[src/rtl/cla_addsub_seq.sv]
// cla_addsub_seq: nibble-serial W-bit adder/subtractor built around a single 4-bit CLA slice.
// The carry is held in a register between nibbles; the final carry and signed overflow are registered on the last nibble.
module cla4 (
  input  logic [3:0] a,
  input  logic [3:0] b,
  input  logic       cin,
  input  logic       sub,
  output logic [3:0] s,
  output logic       c
);
  logic [3:0] bx, g, p;
  logic [4:0] k;
  assign bx = b ^ {4{sub}};
  assign g = a & bx;
  assign p = a ^ bx;
  assign k[0] = cin;
  assign k[1] = g[0] | (p[0] & cin);
  assign k[2] = g[1] | (p[1] & g[0]) | (p[1] & p[0] & cin);
  assign k[3] = g[2] | (p[2] & g[1]) | (p[2] & p[1] & g[0]) | (p[2] & p[1] & p[0] & cin);
  assign k[4] = g[3] | (p[3] & g[2]) | (p[3] & p[2] & g[1]) | (p[3] & p[2] & p[1] & g[0]) | (&p & cin);
  assign s = p ^ k[3:0];
  assign c = k[4];
endmodule

module cla_addsub_seq #(
  parameter int W = 16
) (
  input  logic         clk,
  input  logic         rst_n,
  input  logic         start,
  input  logic         sub,
  input  logic [W-1:0] x,
  input  logic [W-1:0] y,
  output logic         busy,
  output logic         done,
  output logic [W-1:0] out,
  output logic         cout,
  output logic         v
);
  localparam int N  = W / 4;
  localparam int IW = $clog2(N);
  if (W % 4 != 0 || W < 8) begin : g_bad_width
    $error("cla_addsub_seq: W must be a multiple of 4 and at least 8");
  end
  typedef enum logic [1:0] {IDLE, RUN, DONE} state_t;
  state_t         state, state_nx;
  logic [W-1:0]   x_r, y_r;
  logic           sub_r, carry, c, last, accept;
  logic [IW-1:0]  idx;
  logic [3:0]     xn, yn, s;
  assign xn     = x_r[{idx, 2'b00} +: 4];
  assign yn     = y_r[{idx, 2'b00} +: 4] ^ {4{sub_r}};
  assign last   = idx == IW'(N - 1);
  assign accept = state == IDLE && start;
  assign busy   = state == RUN;
  assign done   = state == DONE;
  // Slice runs in plain add mode; subtraction is folded into yn and the initial carry.
  cla4 u_slice (.a(xn), .b(yn), .cin(carry), .sub(1'b0), .s(s), .c(c));
  always_comb begin
    state_nx = accept ? RUN : (state == RUN && last) ? DONE : (state == DONE) ? IDLE : state;
  end
  always_ff @(posedge clk or negedge rst_n) begin
    if (!rst_n) begin
      state <= IDLE;
      x_r   <= '0;
      y_r   <= '0;
      sub_r <= 1'b0;
      carry <= 1'b0;
      idx   <= '0;
      out   <= '0;
      cout  <= 1'b0;
      v     <= 1'b0;
    end else begin
      state <= state_nx;
      if (accept) begin
        x_r   <= x;
        y_r   <= y;
        sub_r <= sub;
        carry <= sub;
        idx   <= '0;
      end
      if (state == RUN) begin
        out[{idx, 2'b00} +: 4] <= s;
        carry <= c;
        idx   <= last ? idx : idx + 1'b1;
        if (last) begin
          cout <= c;
          v    <= (x_r[W-1] == yn[3]) && (s[3] != x_r[W-1]);
        end
      end
    end
  end
endmodule

[config.mk]
export PLATFORM = ihp-sg13g2
export DESIGN_NAME = cla_addsub_seq
export DESIGN_NICKNAME = d
export VERILOG_FILES = /design/src/rtl/cla_addsub_seq.sv
export SDC_FILE = /design/constraint.sdc
export NUM_CORES = 1
export LEC_CHECK = 0
export BUFFER_PORTS_ARGS = -buffer_cell sg13g2_buf_2
export CORE_MARGIN = 22
export CORE_UTILIZATION = 51
export CTS_BUF_LIST = sg13g2_buf_2 sg13g2_buf_4 sg13g2_buf_8
export DETAILED_ROUTE_END_ITERATION = 8
export GPL_TIMING_DRIVEN = 0
export HOLD_SLACK_MARGIN = 0.02
export PLACE_DENSITY = 0.79
export SLEW_MARGIN = 10
export SYNTH_ARGS = -nofsm -noshare
export SYNTH_HDL_FRONTEND = slang
export SYNTH_SLANG_ARGS = --single-unit
[constraint.sdc]
create_clock -name clk -period 3.2 [get_ports clk]
set_input_delay 0.96 -clock clk [delete_from_list [all_inputs] [get_ports clk]]
set_output_delay 0.96 -clock clk [all_outputs]
set_load 0.1 [all_outputs]
[ihp-sg13g2_excerpts/config.mk]
# Some lines of ihp-sg13g2/config.mk
# The design's config.mk overrides what is set with ?=.
export DONT_USE_CELLS += \
sg13g2_lgcp_1 \
sg13g2_sighold \
sg13g2_slgcp_1 \
sg13g2_dfrbp_2
export IO_PLACER_V ?= Metal2
export IO_PLACER_H ?= Metal3
export MIN_ROUTING_LAYER    ?= Metal2
export MAX_ROUTING_LAYER    ?= Metal5
[ihp-sg13g2_excerpts/tech.lef]
# Some lines of ihp-sg13g2/lef/sg13g2_tech.lef
LAYER Metal2
  TYPE ROUTING ;
  DIRECTION VERTICAL ;
  PITCH 0.48 ;
  WIDTH 0.20 ;
END Metal2
LAYER Metal3
  TYPE ROUTING ;
  DIRECTION HORIZONTAL ;
  PITCH 0.42 ;
  WIDTH 0.20 ;
END Metal3
LAYER Metal4
  TYPE ROUTING ;
  DIRECTION VERTICAL ;
  PITCH 0.48 ;
  WIDTH 0.20 ;
END Metal4
LAYER Metal5
  TYPE ROUTING ;
  DIRECTION HORIZONTAL ;
  PITCH 0.42 ;
  WIDTH 0.20 ;
END Metal5
# Some lines of ihp-sg13g2/lef/sg13g2_stdcell.lef
SITE CoreSite
  CLASS CORE ;
  SIZE 0.48 BY 3.78 ;
END CoreSite
[ihp-sg13g2_excerpts/setRC.tcl]
# Some lines of ihp-sg13g2/setRC.tcl
# Resistance in kohm and capacitance in pF, per um of wire. Final timing uses extracted values instead.
set_layer_rc -layer Metal2 -resistance 2.53519E-03 -capacitance 1.69121E-04
set_layer_rc -layer Metal3 -resistance 1.54329E-03 -capacitance 1.82832E-04
set_layer_rc -layer Metal4 -resistance 6.31424E-04 -capacitance 1.66454E-04
set_layer_rc -layer Metal5 -resistance 6.84051E-04 -capacitance 8.57431E-05
set_wire_rc -signal -resistance 2.07259E-03 -capacitance 1.73072E-04
set_wire_rc -clock -resistance 2.48603E-03 -capacitance 1.44812E-04
[ihp-sg13g2_excerpts/cells.lib]
/* Parts of the Liberty data used for synthesis and timing (excerpt, values as in the source). It
   holds, for a selection of cell families, the type with the most instances after synthesis of run
   1. It also covers part of the worst setup path after synthesis of run 1. Delay tables are given
   for some arcs of that path. The other tables are samples, cut to their first index points. Other
   cells, attributes and tables are omitted. */
/* ihp-sg13g2/lib/sg13g2_stdcell_typ_1p20V_25C.lib */
library (sg13g2_stdcell_typ_1p20V_25C) {
  delay_model : table_lookup;
  capacitive_load_unit (1,pf);
  leakage_power_unit : "1pW";
  time_unit : "1ns";
  voltage_unit : "1V";
  input_threshold_pct_fall : 50;
  input_threshold_pct_rise : 50;
  nom_temperature : 25;
  nom_voltage : 1.2;
  output_threshold_pct_fall : 50;
  output_threshold_pct_rise : 50;
  slew_lower_threshold_pct_fall : 20;
  slew_lower_threshold_pct_rise : 20;
  slew_upper_threshold_pct_fall : 80;
  slew_upper_threshold_pct_rise : 80;
  operating_conditions (sg13g2_stdcell_typ_1p20V_25C) {
    process : 1;
    temperature : 25;
    voltage : 1.2;
  }
  power_lut_template (POWER_7x7ds1) {
    variable_1 : input_transition_time;
    variable_2 : total_output_net_capacitance;
  }
  lu_table_template (TIMING_DELAY_7x7ds1) {
    variable_1 : input_net_transition;
    variable_2 : total_output_net_capacitance;
  }
  power_lut_template (passive_POWER_7x1ds1) {
    variable_1 : input_transition_time;
  }
  cell (sg13g2_a21oi_1) {
    area : 9.072;
    cell_leakage_power : 114.477;
    pin (Y) {
      direction : "output";
      function : "!((A1*A2)+B1)";
    }
    pin (A1) {
      direction : "input";
      capacitance : 0.00301392;
      rise_capacitance : 0.00298592;
      fall_capacitance : 0.00304192;
    }
    pin (A2) {
      direction : "input";
      capacitance : 0.00304949;
      rise_capacitance : 0.00309582;
      fall_capacitance : 0.00300316;
    }
    pin (B1) {
      direction : "input";
      capacitance : 0.00287829;
      rise_capacitance : 0.0029488;
      fall_capacitance : 0.00280779;
    }
  }
  cell (sg13g2_dfrbpq_1) {
    area : 48.9888;
    cell_leakage_power : 510.516;
    pin (Q) {
      direction : "output";
      function : "IQ";
      timing () {
        related_pin : "CLK";
        timing_sense : non_unate;
        timing_type : rising_edge;
        cell_rise (TIMING_DELAY_7x7ds1) {
          index_1 ("0.0186, 0.0966, 0.174, 0.3294, 0.6408, 1.263, 2.5074");
          index_2 ("0.001, 0.0234, 0.039, 0.0648, 0.108, 0.18, 0.3");
          values ( \
            "0.156312, 0.221556, 0.264872, 0.336742, 0.456284, 0.655461, 0.98727", \
            "0.193883, 0.259702, 0.303134, 0.374646, 0.494267, 0.693571, 1.02603", \
            "0.219552, 0.28525, 0.328671, 0.400172, 0.519756, 0.718981, 1.05283", \
            "0.258003, 0.323679, 0.367198, 0.438686, 0.558207, 0.75734, 1.0894", \
            "0.313349, 0.378983, 0.422406, 0.494019, 0.613563, 0.812697, 1.14462", \
            "0.389671, 0.455303, 0.498808, 0.570266, 0.689911, 0.889149, 1.22102", \
            "0.492522, 0.55849, 0.601935, 0.673454, 0.793027, 0.992345, 1.32417" \
          );
        }
      }
    }
    pin (CLK) {
      direction : "input";
      capacitance : 0.00276968;
      rise_capacitance : 0.00296935;
      fall_capacitance : 0.00253673;
      internal_power () {
        rise_power (passive_POWER_7x1ds1) {
          index_1 ("0.0186, 0.0966, 0.174");
          values ( \
            "0.0110468, 0.0106605, 0.0106869" \
          );
        }
      }
    }
    pin (D) {
      direction : "input";
      capacitance : 0.00141962;
      rise_capacitance : 0.00140953;
      fall_capacitance : 0.00142972;
    }
    pin (RESET_B) {
      direction : "input";
      capacitance : 0.00508666;
      rise_capacitance : 0.00509659;
      fall_capacitance : 0.00507838;
    }
    ff (IQ,IQN) {
      clear : "RESET_B'";
      clocked_on : "CLK";
      next_state : "D";
    }
  }
  cell (sg13g2_mux2_1) {
    area : 18.144;
    cell_leakage_power : 246.339;
    pin (X) {
      direction : "output";
      function : "(!S*A0)+(S*A1)";
      internal_power () {
        related_pin : "S";
        rise_power (POWER_7x7ds1) {
          index_1 ("0.0186, 0.0966, 0.174");
          index_2 ("0.001, 0.0234, 0.039");
          values ( \
            "0.00907677, 0.00945737, 0.00948487", \
            "0.00898543, 0.00934673, 0.00940513", \
            "0.00895423, 0.00924473, 0.00930633" \
          );
        }
      }
    }
    pin (A0) {
      direction : "input";
      capacitance : 0.00278055;
      rise_capacitance : 0.00282301;
      fall_capacitance : 0.00273808;
    }
    pin (A1) {
      direction : "input";
      capacitance : 0.00288461;
      rise_capacitance : 0.0029269;
      fall_capacitance : 0.00284232;
    }
    pin (S) {
      direction : "input";
      capacitance : 0.00505031;
      rise_capacitance : 0.00509659;
      fall_capacitance : 0.00500403;
    }
  }
  cell (sg13g2_nand2_1) {
    area : 7.2576;
    cell_leakage_power : 81.2456;
    pin (Y) {
      direction : "output";
      function : "!(A*B)";
    }
    pin (A) {
      direction : "input";
      capacitance : 0.00288593;
      rise_capacitance : 0.00292764;
      fall_capacitance : 0.00284422;
    }
    pin (B) {
      direction : "input";
      capacitance : 0.00297812;
      rise_capacitance : 0.00309603;
      fall_capacitance : 0.0028602;
    }
  }
  cell (sg13g2_nor2b_1) {
    area : 9.072;
    pin (Y) {
      direction : "output";
      function : "!(A+!B_N)";
      timing () {
        related_pin : "B_N";
        timing_sense : positive_unate;
        timing_type : combinational;
        cell_rise (TIMING_DELAY_7x7ds1) {
          index_1 ("0.0186, 0.0966, 0.174, 0.3294, 0.6408, 1.263, 2.5074");
          index_2 ("0.001, 0.0234, 0.039, 0.0648, 0.108, 0.18, 0.3");
          values ( \
            "0.0718906, 0.203199, 0.292994, 0.441362, 0.689935, 1.10338, 1.79305", \
            "0.105429, 0.236985, 0.327056, 0.475574, 0.724119, 1.13847, 1.82787", \
            "0.126989, 0.258726, 0.348764, 0.49739, 0.746092, 1.15988, 1.85035", \
            "0.15766, 0.290193, 0.380441, 0.529099, 0.777586, 1.19165, 1.88131", \
            "0.199678, 0.335331, 0.425212, 0.574097, 0.822785, 1.23694, 1.92687", \
            "0.257633, 0.399417, 0.489182, 0.638048, 0.887326, 1.3009, 1.99071", \
            "0.33249, 0.488753, 0.578974, 0.728364, 0.977157, 1.39116, 2.08124" \
          );
        }
      }
    }
    pin (A) {
      direction : "input";
      capacitance : 0.00292348;
      rise_capacitance : 0.00299738;
      fall_capacitance : 0.00284958;
    }
    pin (B_N) {
      direction : "input";
      capacitance : 0.00226593;
      rise_capacitance : 0.00229613;
      fall_capacitance : 0.00223574;
    }
  }
  cell (sg13g2_o21ai_1) {
    area : 9.072;
    cell_leakage_power : 126.64;
    pin (Y) {
      direction : "output";
      function : "!((A1+A2)*B1)";
    }
    pin (A1) {
      direction : "input";
      capacitance : 0.00337155;
      rise_capacitance : 0.00346418;
      fall_capacitance : 0.00327892;
    }
    pin (A2) {
      direction : "input";
      capacitance : 0.0033406;
      rise_capacitance : 0.00352754;
      fall_capacitance : 0.00315366;
    }
    pin (B1) {
      direction : "input";
      capacitance : 0.00320963;
      rise_capacitance : 0.00329962;
      fall_capacitance : 0.00311964;
    }
  }
}
== Cells and area after synthesis of run 1, for the excerpt's cell types ==
{| class="wikitable"
|+ Cells by type
! cell !! count !! area of all instances (µm²)
|-
| dfrbpq_1 || 56 || 2743.4
|-
| mux2_1 || 39 || 707.6
|-
| o21ai_1 || 20 || 181.4
|-
| nand2_1 || 12 || 87.1
|-
| a21oi_1 || 11 || 99.8
|-
| nor2b_1 || 5 || 45.4
|-
| other types (16) || 64 || 945.3
|-
| all cells || 207 || 4809.9
|}

== Worst setup path after synthesis of run 1, arc by arc ==
No wires, ideal clock.

* Kind: reg2out
* Clock arrival at the launching flip-flop: 0.0000 ns

{| class="wikitable"
|+ Arcs
! cell !! arc !! edge in and out !! input transition (ns) !! fanout !! load (pF) !! arc delay (ns)
|-
| dfrbpq_1 || CLK -> Q || rise -> rise || 0.0000 || 6 || 0.0165 || 0.1923
|-
| nor2b_1 || B_N -> Y || rise -> rise || 0.0766 || 1 || 0.1000 || 0.6693
|}

* Arrival: 0.8616 ns
* Required time: 2.2400 ns
* Path slack: 1.3784 ns

==> summary.md, run 1 <==
| Metric | Value |
|---|---|
| Max-slew violations | 0 |
| Die Area | ~20000 µm² |
| Die W | ~140 µm |
| Clock Latency Late Sink | ~0.24 ns |
| # diodes | 0 |
| Tapcells | 0 |
| Post-CTS setup buffer count | 0 |
| Cts hold-fix bufs | 0 |
| Rows | 25 |
| Via count | ~1.7k |
| CP Launch Type | flip-flop |
| Post-synth top area share | a little under three fifths |
| Die Y | between 100 and 150 µm |
| Metal3 Usage GRT | about 10% |
| Antenna Nets Post-Route | 0 |
| Worst Setup End Kind | flip-flop |
| Worst R2R Setup Slack | around 1.2 ns |
| Synth Net Count | 243 |
| Hold Path Depth | 2 |
| Path depth of the worst reg2reg path | 9 |
| WP data required | 3.31 ns |
| YS warnings | 1 |
| Total global routing overflow | 0 |
| Sequential cell area | 2743 µm² |
| Sequential area share after synthesis | 57.04% |
| Clock transition at the registers of the reported paths | 0.05 ns |
| Core Area | a little over 9000 µm² |
| Dpl hpwl | ~6800 µm |
| Synthesized area per cell | around 23 µm² |
| Routed len/inst | approximately 30 µm |
| Post-route DRC violation count | 0 |
| Longest Clk Path Bufs | 2 |
| Total Negative Setup Slacks | 0 ns |
| Worst r2r src | idx[1] |
| Root cell of the clock tree | buf_4 |
| Main flop type after synthesis | dfrbpq_1 |
| CP Max Fanout | 8 |
| PortBufs | 55 |
| Vias in the first global route | roughly 1.8k |
| FF+latch count, synth | 56 |
| Cell taking the most area after synthesis | dfrbpq_1 |
| Post-CTS Resized | 0 |
| Area contributors post-synth | dfrbpq_1, mux2_1, mux4_1 |
| Total of max-cap violations | 0 |
| Clk_skew | about 0.0067 ns |
| Area post-placement | 5425 µm² |
| WP data arrival | 2.15 ns |
| Max-slew headroom | 83.24% |
| RSZ-0062 raised after global routing | no |
| Worst Hold Endpoint | out[3] |
| GRT busiest layer | Metal2 |
| H-tree depth | 3 |
| Status | completed |
| Grt Metal4 use | less than 1% |
| Kind of critical path | flip-flop to flip-flop |
| Clk sinks | 56 |
| I/O pins | between 50 and 60 |
| Multi-input gate area | about 1800 µm² |
| Initial drt markers | 59 |
| Largest net degree at the start of global routing | 9 |
| Gr usage total | 6.043% |
| Final setup vio count | 0 |
| Share of cells above drive strength 1 | 24.39% |
| Initial Util | a little over half |
| Fin crit share | a little under two thirds |
| Hold Violations, Final | 0 |
| First-pass GRT wire length | approximately 13000 µm |
| GP Congestion | about 0.52 |
| Final #Nets | ~330 |
| Tmin final | between 2 and 2.5 ns |
| Layout filler cell count | around 460 |
| CTS tree | done |
| Metal2 global-route usage | 14.60% |
| Hold Crit Class | flip-flop to flip-flop |
| Design Area, Final | 5556 µm² |
| Max-fanout violation count | 0 |
| Hold_sp | out[3] |
| Reg-to-reg endpoint | out[7] |
| Crit path from | idx[1] |
| Final WL | 8553 µm |
| Post-Syn Instances | around 210 |
| Synthesized area | between 4000 and 5000 µm² |
| Synth cell types | 22 |
| Inserted Clock Buffers | 9 |
| Vias/cell | 6.045 |
| Area Overhead vs Synth | 15.50% |
| Tightest Pin Transition | approximately 0.42 ns |
| DR pass1 iterations | 4 |
| Initial antenna violation count | 0 |
| Fmax | just under 0.5 GHz |
-- routing by layer --
metal | up-vias | wire (µm)
Metal1 | 936 | -
Metal4 | 2 | 87
Metal3 | 23 | 3980
Metal2 | 774 | 4464
Metal5 | - | 20
-- placed cells by master, fill, tap and decap left out, drive strengths merged --
cell type | Yosys | routed
dfrbpq | 56 | 56
nand2 | 12 | 12
a22oi | 1 | 1
xor2 | 3 | 3
nor2 | 6 | 6
buf | 11 | 91
a21oi | 11 | 11
mux4 | 8 | 8
a221oi | 1 | 1
mux2 | 39 | 39
nand3 | 4 | 4
and2 | 2 | 2
nor2b | 5 | 5
nand2b | 5 | 5
or2 | 2 | 2
xnor2 | 9 | 9
o21ai | 20 | 20
inv | 10 | 10
nor3 | 2 | 2
-- cell families after synthesis --
kind of cell / count (synthesis) / share of synthesized area, %
AO/OA/AOI/OAI: 33 / 6.374
flip-flops: 56 / 57.04
XOR/XNOR: 12 / 3.621
buffers and inverters: 21 / 5.394
multiplexers: 47 / 21.05
AND/OR/NAND/NOR: 38 / 6.526
-- sequential cells by signal, summed over array words and instances (netlist names) --
| register | flops |
|---|---|
| out | 16 |
| x_r | 16 |
| y_r | 16 |
| idx | 2 |
| state | 2 |
| carry | 1 |
| cout | 1 |
| sub_r | 1 |
| v | 1 |
-- synth_stat cells (all sizes together), types with 5 or more instances --
master	number
dfrbpq	56
mux2	39
o21ai	20
nand2	12
a21oi	11
buf	11
inv	10
xnor2	9
mux4	8
nor2	6
nand2b	5
nor2b	5
-- critical path: stages, from the launching register on --
cell and delay [ns]:
dfrbpq_1 0.23, buf_16 0.10, buf_16 0.07, buf_1 0.25, mux4_1 0.37, o21ai_1 0.12
o21ai_1 0.11, a221oi_1 0.29, xnor2_1 0.28, o21ai_1 0.11
-- layout make-up --
| type | count | share of cell area [%] |
|---|---|---|
| buffer | 11 | 3.690 |
| clock buffer | 9 | 2.351 |
| inverter | 10 | 0.9798 |
| multi-input combinational | 130 | 32.53 |
| sequential | 56 | 49.38 |
| timing repair buffer | 71 | 11.07 |
-- stage by stage --
stage / cells / hold slack, ns / worst slack, ns / util [%]
2_1_floorplan: 207 / 0.2975 / 1.378 / -
3_3_place_gp: 262 / 0.2719 / 1.125 / 57.94
3_5_place_dp: 278 / 0.2761 / 0.9220 / 59.21
4_1_cts: 287 / 0.2909 / 1.158 / 60.63
5_1_grt: 287 / 0.3047 / 1.032 / 60.63
6_report: 287 / 0.2853 / 1.158 / 60.63
-- worst max-delay path by stage --
stage	end	slack, ns
after floorplan	done	1.38
after global placement	y_r[12]	1.13
after detailed placement	y_r[1]	0.92
after CTS	y_r[1]	1.16
after global routing	out[7]	1.03
final	out[7]	1.16
Power of run 1 is not shown: default switching activity piles up to over one toggle a cycle in this logic, so the estimate is an artifact.
==> inputs of run 2 (changes only) <==
--- a/config.mk
+++ b/config.mk
@@ -5,6 +5,7 @@
 export SDC_FILE = /design/constraint.sdc
 export NUM_CORES = 1
 export LEC_CHECK = 0
+export ABC_AREA = 1
 export BUFFER_PORTS_ARGS = -buffer_cell sg13g2_buf_2
 export CORE_MARGIN = 22
 export CORE_UTILIZATION = 51
==> constraint.sdc (replaced) <==
create_clock -name clk -period 1.9 [get_ports clk]
set_input_delay 0.57 -clock clk [delete_from_list [all_inputs] [get_ports clk]]
set_output_delay 0.57 -clock clk [all_outputs]
set_load 0.1 [all_outputs]
==> run 2 against run 1 <==
Compared with the run above: count of clock-buffer cells in the layout stayed put; sequential share of layout area is 0.90 points higher; clock skew is 0.0025 ns lower; design area is 1.8% lower; register-to-register slack worse by 0.93 ns; setup slack worse by 0.93 ns; first-iteration DRC count is 51% higher; cell count is 14% higher; non-clock buffer count is 5 lower; core utilization is 0.49 points lower; area after synthesis is 1.9% lower; synthesized cell count is 20% higher; critical endpoint is now v.
==> summary.md, run 2 <==
| Metric | Value |
|---|---|
| Status | completed |
| Post-route DRC violation count | 0 |
| Gr usage total | 6.180% |
| WP buf/inv | 3 |
| Synth cell types | 22 |
| Mux share of post-synthesis cell area | about an eighth |
| Biggest regs | out: 16 flops, x_r: 16 flops, y_r: 16 flops |
| CTS tree | done |
| Area Overhead vs Synth | 15.65% |
| Max-fanout violation count | 0 |
| Clock Latency Late Sink | 0.23 ns |
| Post-CTS setup buffer count | 0 |
| Hold slack final | between 0.3 and 0.4 ns |
| Most common cell after layout, fill and taps aside | dfrbpq_1 |
| Routed len/inst | around 26 µm |
| Max-slew headroom | 85.23% |
| Setup slack after layout | 0.2307 ns |
| Die Y | between 100 and 150 µm |
| Vias/cell | a little under 6 |
| Dpl hpwl | 6885 µm |
| Initial drt markers | between 80 and 90 |
| Most frequent cells in the layout | dfrbpq_1, buf_2, mux2_1 |
| Worst path slowest cell | buf_1 |
| YS warnings | 1 |
| Final setup vio count | 0 |
| Fin crit share | between 80 and 90% |
| Max-slew violations | 0 |
| Via count | approximately 1.9k |
| Hold Violations, Final | 0 |
| Die W | 140.2 µm |
| Total global routing overflow | 0 |
| Simple-Gate Fraction of Synth Area | between 10 and 15% |
| DR pass1 iterations | 4 |
| FF+latch count, synth | 56 |
| Cell class contributing the biggest share of worst-path delay | simple AND/OR/NAND/NOR gates |
| I/O pins | between 50 and 60 |
| WP data arrival | about 1.8 ns |
| H-tree depth | 3 |
| Main flop type after synthesis | dfrbpq_1 |
| Layout filler cell count | approximately 500 |
| Kind of critical path | flip-flop to flip-flop |
| Clock transition at the registers of the reported paths | 0.05 ns |
| Largest net degree at the start of global routing | 9 |
| Compound-Gate Fraction of Synth Area | 8.302% |
| RSZ-0062 raised after global routing | no |
| Synthesized area per cell | 19.02 µm² |
| Sequential area share after synthesis | a little under 60% |
| Rows | 25 |
| Antenna Nets Post-Route | 0 |
| Tightest Pin Transition | roughly 0.37 ns |
| Synthesized area | 4717 µm² |
| Initial antenna violation count | 0 |
| CP Launch Type | flip-flop |
| Inserted Clock Buffers | 9 |
| Finished Core Util | 60.14% |
| Area contributors post-synth | dfrbpq_1, mux2_1, nor2_1 |
| PortBufs | between 50 and 60 |
| # diodes | 0 |
| Most used cell, CP | nand2_2 |
| Synth Net Count | 284 |
| Count leader, synth | dfrbpq_1 |
| Fmax | 0.5991 GHz |
| Clk_skew | around 0.0042 ns |
| Root cell of the clock tree | buf_4 |
| Final WL | between 8000 and 9000 µm |
| WP data required | ~2.0 ns |
| Hold Crit Class | flip-flop to flip-flop |
| Cell taking the most area after synthesis | dfrbpq_1 |
| Initial Util | a little over 50% |
| CP max stage delay | 0.20 ns |
| Tmin final | between 1.5 and 2 ns |
| Core Area | about 9100 µm² |
| Total of max-cap violations | 0 |
| Die Area | ~20000 µm² |
| Vias in the first global route | around 2.0k |
| Clk sinks | 56 |
| Share of cells above drive strength 1 | 24.77% |
| Post-synth top area share | 58.16% |
| Total Negative Setup Slacks | 0 ns |
| Tapcells | 0 |
| First-pass GRT wire length | ~13000 µm |
| Post-CTS Resized | 0 |
| GP Congestion | between 0.5 and 0.6 |
| Cts hold-fix bufs | 0 |
| Placement Setup Slack | 0.06256 ns |
| Post-Syn Instances | around 250 |
| CP Max Fanout | 8 |
| Final #Nets | 365 |
| Largest family of logic cells by synthesized area | simple AND/OR/NAND/NOR gates |
| Longest Clk Path Bufs | 2 |
| Leading cell types by count after synthesis | dfrbpq_1, mux2_1, nor2_1 |
| Xor/xnor cell area share of the yosys netlist | approximately 2.2% |
| Worst Setup End Kind | flip-flop |
| CP cell instances | buf_8, nor2_2, buf_1, nand2_2, o21ai_1, nor2_1, inv_1, nand2_1, nand3_1, nand2_2, o21ai_1, nand2_2, nand2_1, nand2_2, nand3_1, nand2_2, a21oi_2 |
==> run 2: changes by cell type after synthesis, sizes merged, moves of 5 or more <==
cell / before / now
a21oi: 11 / 23
o21ai: 20 / 8
nand3: 4 / 10
nor2: 6 / 33
mux4: 8 / 0
a22oi: 1 / 8
xnor2: 9 / 4
inv: 10 / 18
mux2: 39 / 32
nand2: 12 / 38
==> run 2: final timing paths <==
| check | start | endpoint | slack, ns | depth (start not counted) |
|---|---|---|---|---|
| hold reg to reg | out[15] | out[15] | 0.30 | 2 |
| max in group asynchronous | rst_n | out[13] | 0.51 | 5 |
| hold / removal | out[15] | out[15] | 0.30 | 2 |
| min in group asynchronous | rst_n | y_r[8] | 0.67 | 2 |
| setup reg to reg | idx[0] | v | 0.23 | 17 |
| setup / recovery | idx[0] | v | 0.23 | 17 |
==> run 2: cell type report <==
class,instances,area [µm²],share of cell area (%)
Sequential cell,56,2743,50.28
Multi-Input combinational cell,167,1780,32.62
Timing Repair Buffer,70,607.8,11.14
Clock buffer,9,130.6,2.394
Inverter,18,110.7,2.029
Buffer,7,83.46,1.530
==> run 2: kinds of logic after synthesis <==
group / Yosys count
AND/OR/NAND/NOR: 88
flip-flops: 56
AO/OA/AOI/OAI: 40
multiplexers: 32
buffers and inverters: 25
XOR/XNOR: 7
==> run 2: metrics by stage <==
stage,cell area [µm²],cells
floorplan,4717,248
global placement,5216,303
detailed placement,5325,318
CTS,5456,327
global route,5456,327
finish,5456,327
==> run 2: routing by layer <==
layer | track usage, % | share of wire, % | wire (µm)
Metal3 | 10.64 | 49 | 4191
Metal5 | 0 | 0 | 0
Metal2 | 14.54 | 48 | 4106
Metal4 | 0 | 2.5 | 210
==> run 2: worst reg2reg max path: stages (launching register included) <==
cell	delay [ns]
dfrbpq_1	0.19
buf_8	0.09
nor2_2	0.08
buf_1	0.20
nand2_2	0.07
o21ai_1	0.05
nor2_1	0.07
inv_1	0.04
nand2_1	0.06
nand3_1	0.06
nand2_2	0.07
o21ai_1	0.18
nand2_2	0.09
nand2_1	0.05
nand2_2	0.07
nand3_1	0.07
nand2_2	0.06
a21oi_2	0.05
Power of run 2 is left out for the same reason.
==> inputs of run 3 (changes only) <==
--- a/config.mk
+++ b/config.mk
@@ -6,8 +6,8 @@
 export NUM_CORES = 1
 export LEC_CHECK = 0
 export ABC_AREA = 1
-export BUFFER_PORTS_ARGS = -buffer_cell sg13g2_buf_2
-export CORE_MARGIN = 22
+export BUFFER_PORTS_ARGS = -buffer_cell sg13g2_buf_4
+export CORE_MARGIN = 24
 export CORE_UTILIZATION = 51
 export CTS_BUF_LIST = sg13g2_buf_2 sg13g2_buf_4 sg13g2_buf_8
 export DETAILED_ROUTE_END_ITERATION = 8
==> run 3 against run 2 <==
Compared with the run above: via count is 1.4% lower; clock skew about the same; setup slack improved by 0.025 ns; die area up 5.8%; maximum frequency grew 1.5%; sequential cell count is the same; hold slack hardly changed; cell count unchanged; count of clock-buffer cells in the layout is the same; global-route usage shrank 0.43 points; non-clock buffer count is the same.
==> summary.md, run 3 (synthesis results as in run 2) <==
| Metric | Value |
|---|---|
| Status | completed |
| Clk sinks | 56 |
| Dpl hpwl | around 7000 µm |
| PortBufs | 55 |
| Path depth of the worst reg2reg path | 13 |
| Post-CTS setup buffer count | 0 |
| Post-route DRC violation count | 0 |
| Routed len/inst | between 20 and 30 µm |
| Reg-to-reg endpoint | out[10] |
| Die Y | 144.2 µm |
| Via count | between 1.5k and 2k |
| Finished Core Util | about two thirds |
| Initial antenna violation count | 0 |
| RSZ-0062 raised after global routing | no |
| Hold Path Depth | 2 |
| Worst Hold Endpoint | y_r[9] |
| Layout filler cell count | roughly 430 |
| Hold_sp | y_r[9] |
| Total global routing overflow | 0 |
| Worst r2r src | idx[0] |
| Clock transition at the registers of the reported paths | ~0.050 ns |
| Inserted Clock Buffers | 9 |
| CP Max Fanout | 8 |
| WP data required | between 2 and 2.5 ns |
| Initial Util | between 50% and 60% |
| Die Area | 20790 µm² |
| Gr usage total | roughly 5.8% |
| I/O pins | 56 |
| CP Launch Type | flip-flop |
| Sequential cell area | 2743 µm² |
| Die W | between 100 and 150 µm |
| Hold Crit Class | flip-flop to flip-flop |
| Most frequent cells in the layout | buf_4, dfrbpq_1, mux2_1 |
| CTS tree | done |
| Worst Setup End Kind | flip-flop |
| Clock Latency Late Sink | ~0.23 ns |
| GP Congestion | 0.5120 |
| Longest Clk Path Bufs | 2 |
| Rows | 24 |
| Setup slack after layout | approximately 0.26 ns |
| Placement Setup Slack | 0.06147 ns |
| Largest net degree at the start of global routing | 9 |
| Initial drt markers | 117 |
| Max-slew violations | 0 |
| Max-fanout violation count | 0 |
| Biggest regs | out: 16 flops, x_r: 16 flops, y_r: 16 flops |
| Cts hold-fix bufs | 0 |
| Tightest Pin Transition | ~0.36 ns |
| Post-CTS Resized | 0 |
| Root cell of the clock tree | buf_4 |
| Antenna Nets Post-Route | 0 |
| Vias in the first global route | 2047 |
| Final #Nets | between 300 and 400 |
| Share of cells above drive strength 1 | approximately a quarter |
| Tapcells | 0 |
| Crit path from | idx[0] |
| Fin crit share | slightly below 90% |
| Final WL | about 8500 µm |
| Core Area | just under 9000 µm² |
| Total Negative Setup Slacks | 0 ns |
| Tmin final | about 1.6 ns |
| DR pass1 iterations | 4 |
| Fmax | roughly 0.61 GHz |
| Hold Violations, Final | 0 |
| First-pass GRT wire length | around 13000 µm |
| Max-slew headroom | a little under nine tenths |
| Vias/cell | just under 6 |
| Total of max-cap violations | 0 |
| # diodes | 0 |
| Clk_skew | about 0.0043 ns |
| Most common cell after layout, fill and taps aside | buf_4 |
| WP data arrival | between 1.5 and 2 ns |
| H-tree depth | 3 |
| Worst R2R Setup Slack | about 0.26 ns |
| Multi-input gate area | about 1800 µm² |
| Kind of critical path | flip-flop to flip-flop |
| Area Overhead vs Synth | 22.00% |
| Final setup vio count | 0 |
run 3: worst max-delay path by stage:
stage	slack [ns]	cells after the start	endpoint
after floorplan	0.19	6	cout
after global placement	0.27	5	y_r[1]
after detailed placement	0.06	7	y_r[2]
after CTS	0.24	17	v
after global routing	0.10	13	out[10]
final	0.26	13	out[10]
run 3: area by class of cell:
cell class	count	share of cell area [%]
multi-input combinational	167	30.93
inverter	18	1.923
buffer	7	1.450
sequential	56	47.67
timing repair buffer	70	15.76
clock buffer	9	2.270
run 3: metrics by stage:
step                hold WS, ns  instances  area [µm²]
finish                   0.3039        327        5755
detailed placement       0.2943        318        5625
global route             0.3275        327        5755
floorplan                0.2712        248        4717
global placement         0.2880        303        5516
CTS                      0.3083        327        5755
run 3: layer usage:
metal	global-route usage (%)	routed length, µm
Metal2	13.37	4252
Metal3	9.985	4171
Metal4	0	114
Metal5	0	0
run 3: critical path, cell delays in order, from the launching register on:
cell and delay, ns:
dfrbpq_1 0.19, buf_8 0.09, nor2_2 0.08, buf_1 0.21, nand2_2 0.08, o21ai_1 0.05
nor2_1 0.07, inv_1 0.04, nand2_1 0.06, nand3_1 0.06, nand2_2 0.07, o21ai_1 0.16
xor2_1 0.24, mux2_1 0.15
Power of run 3 is left out for the same reason.
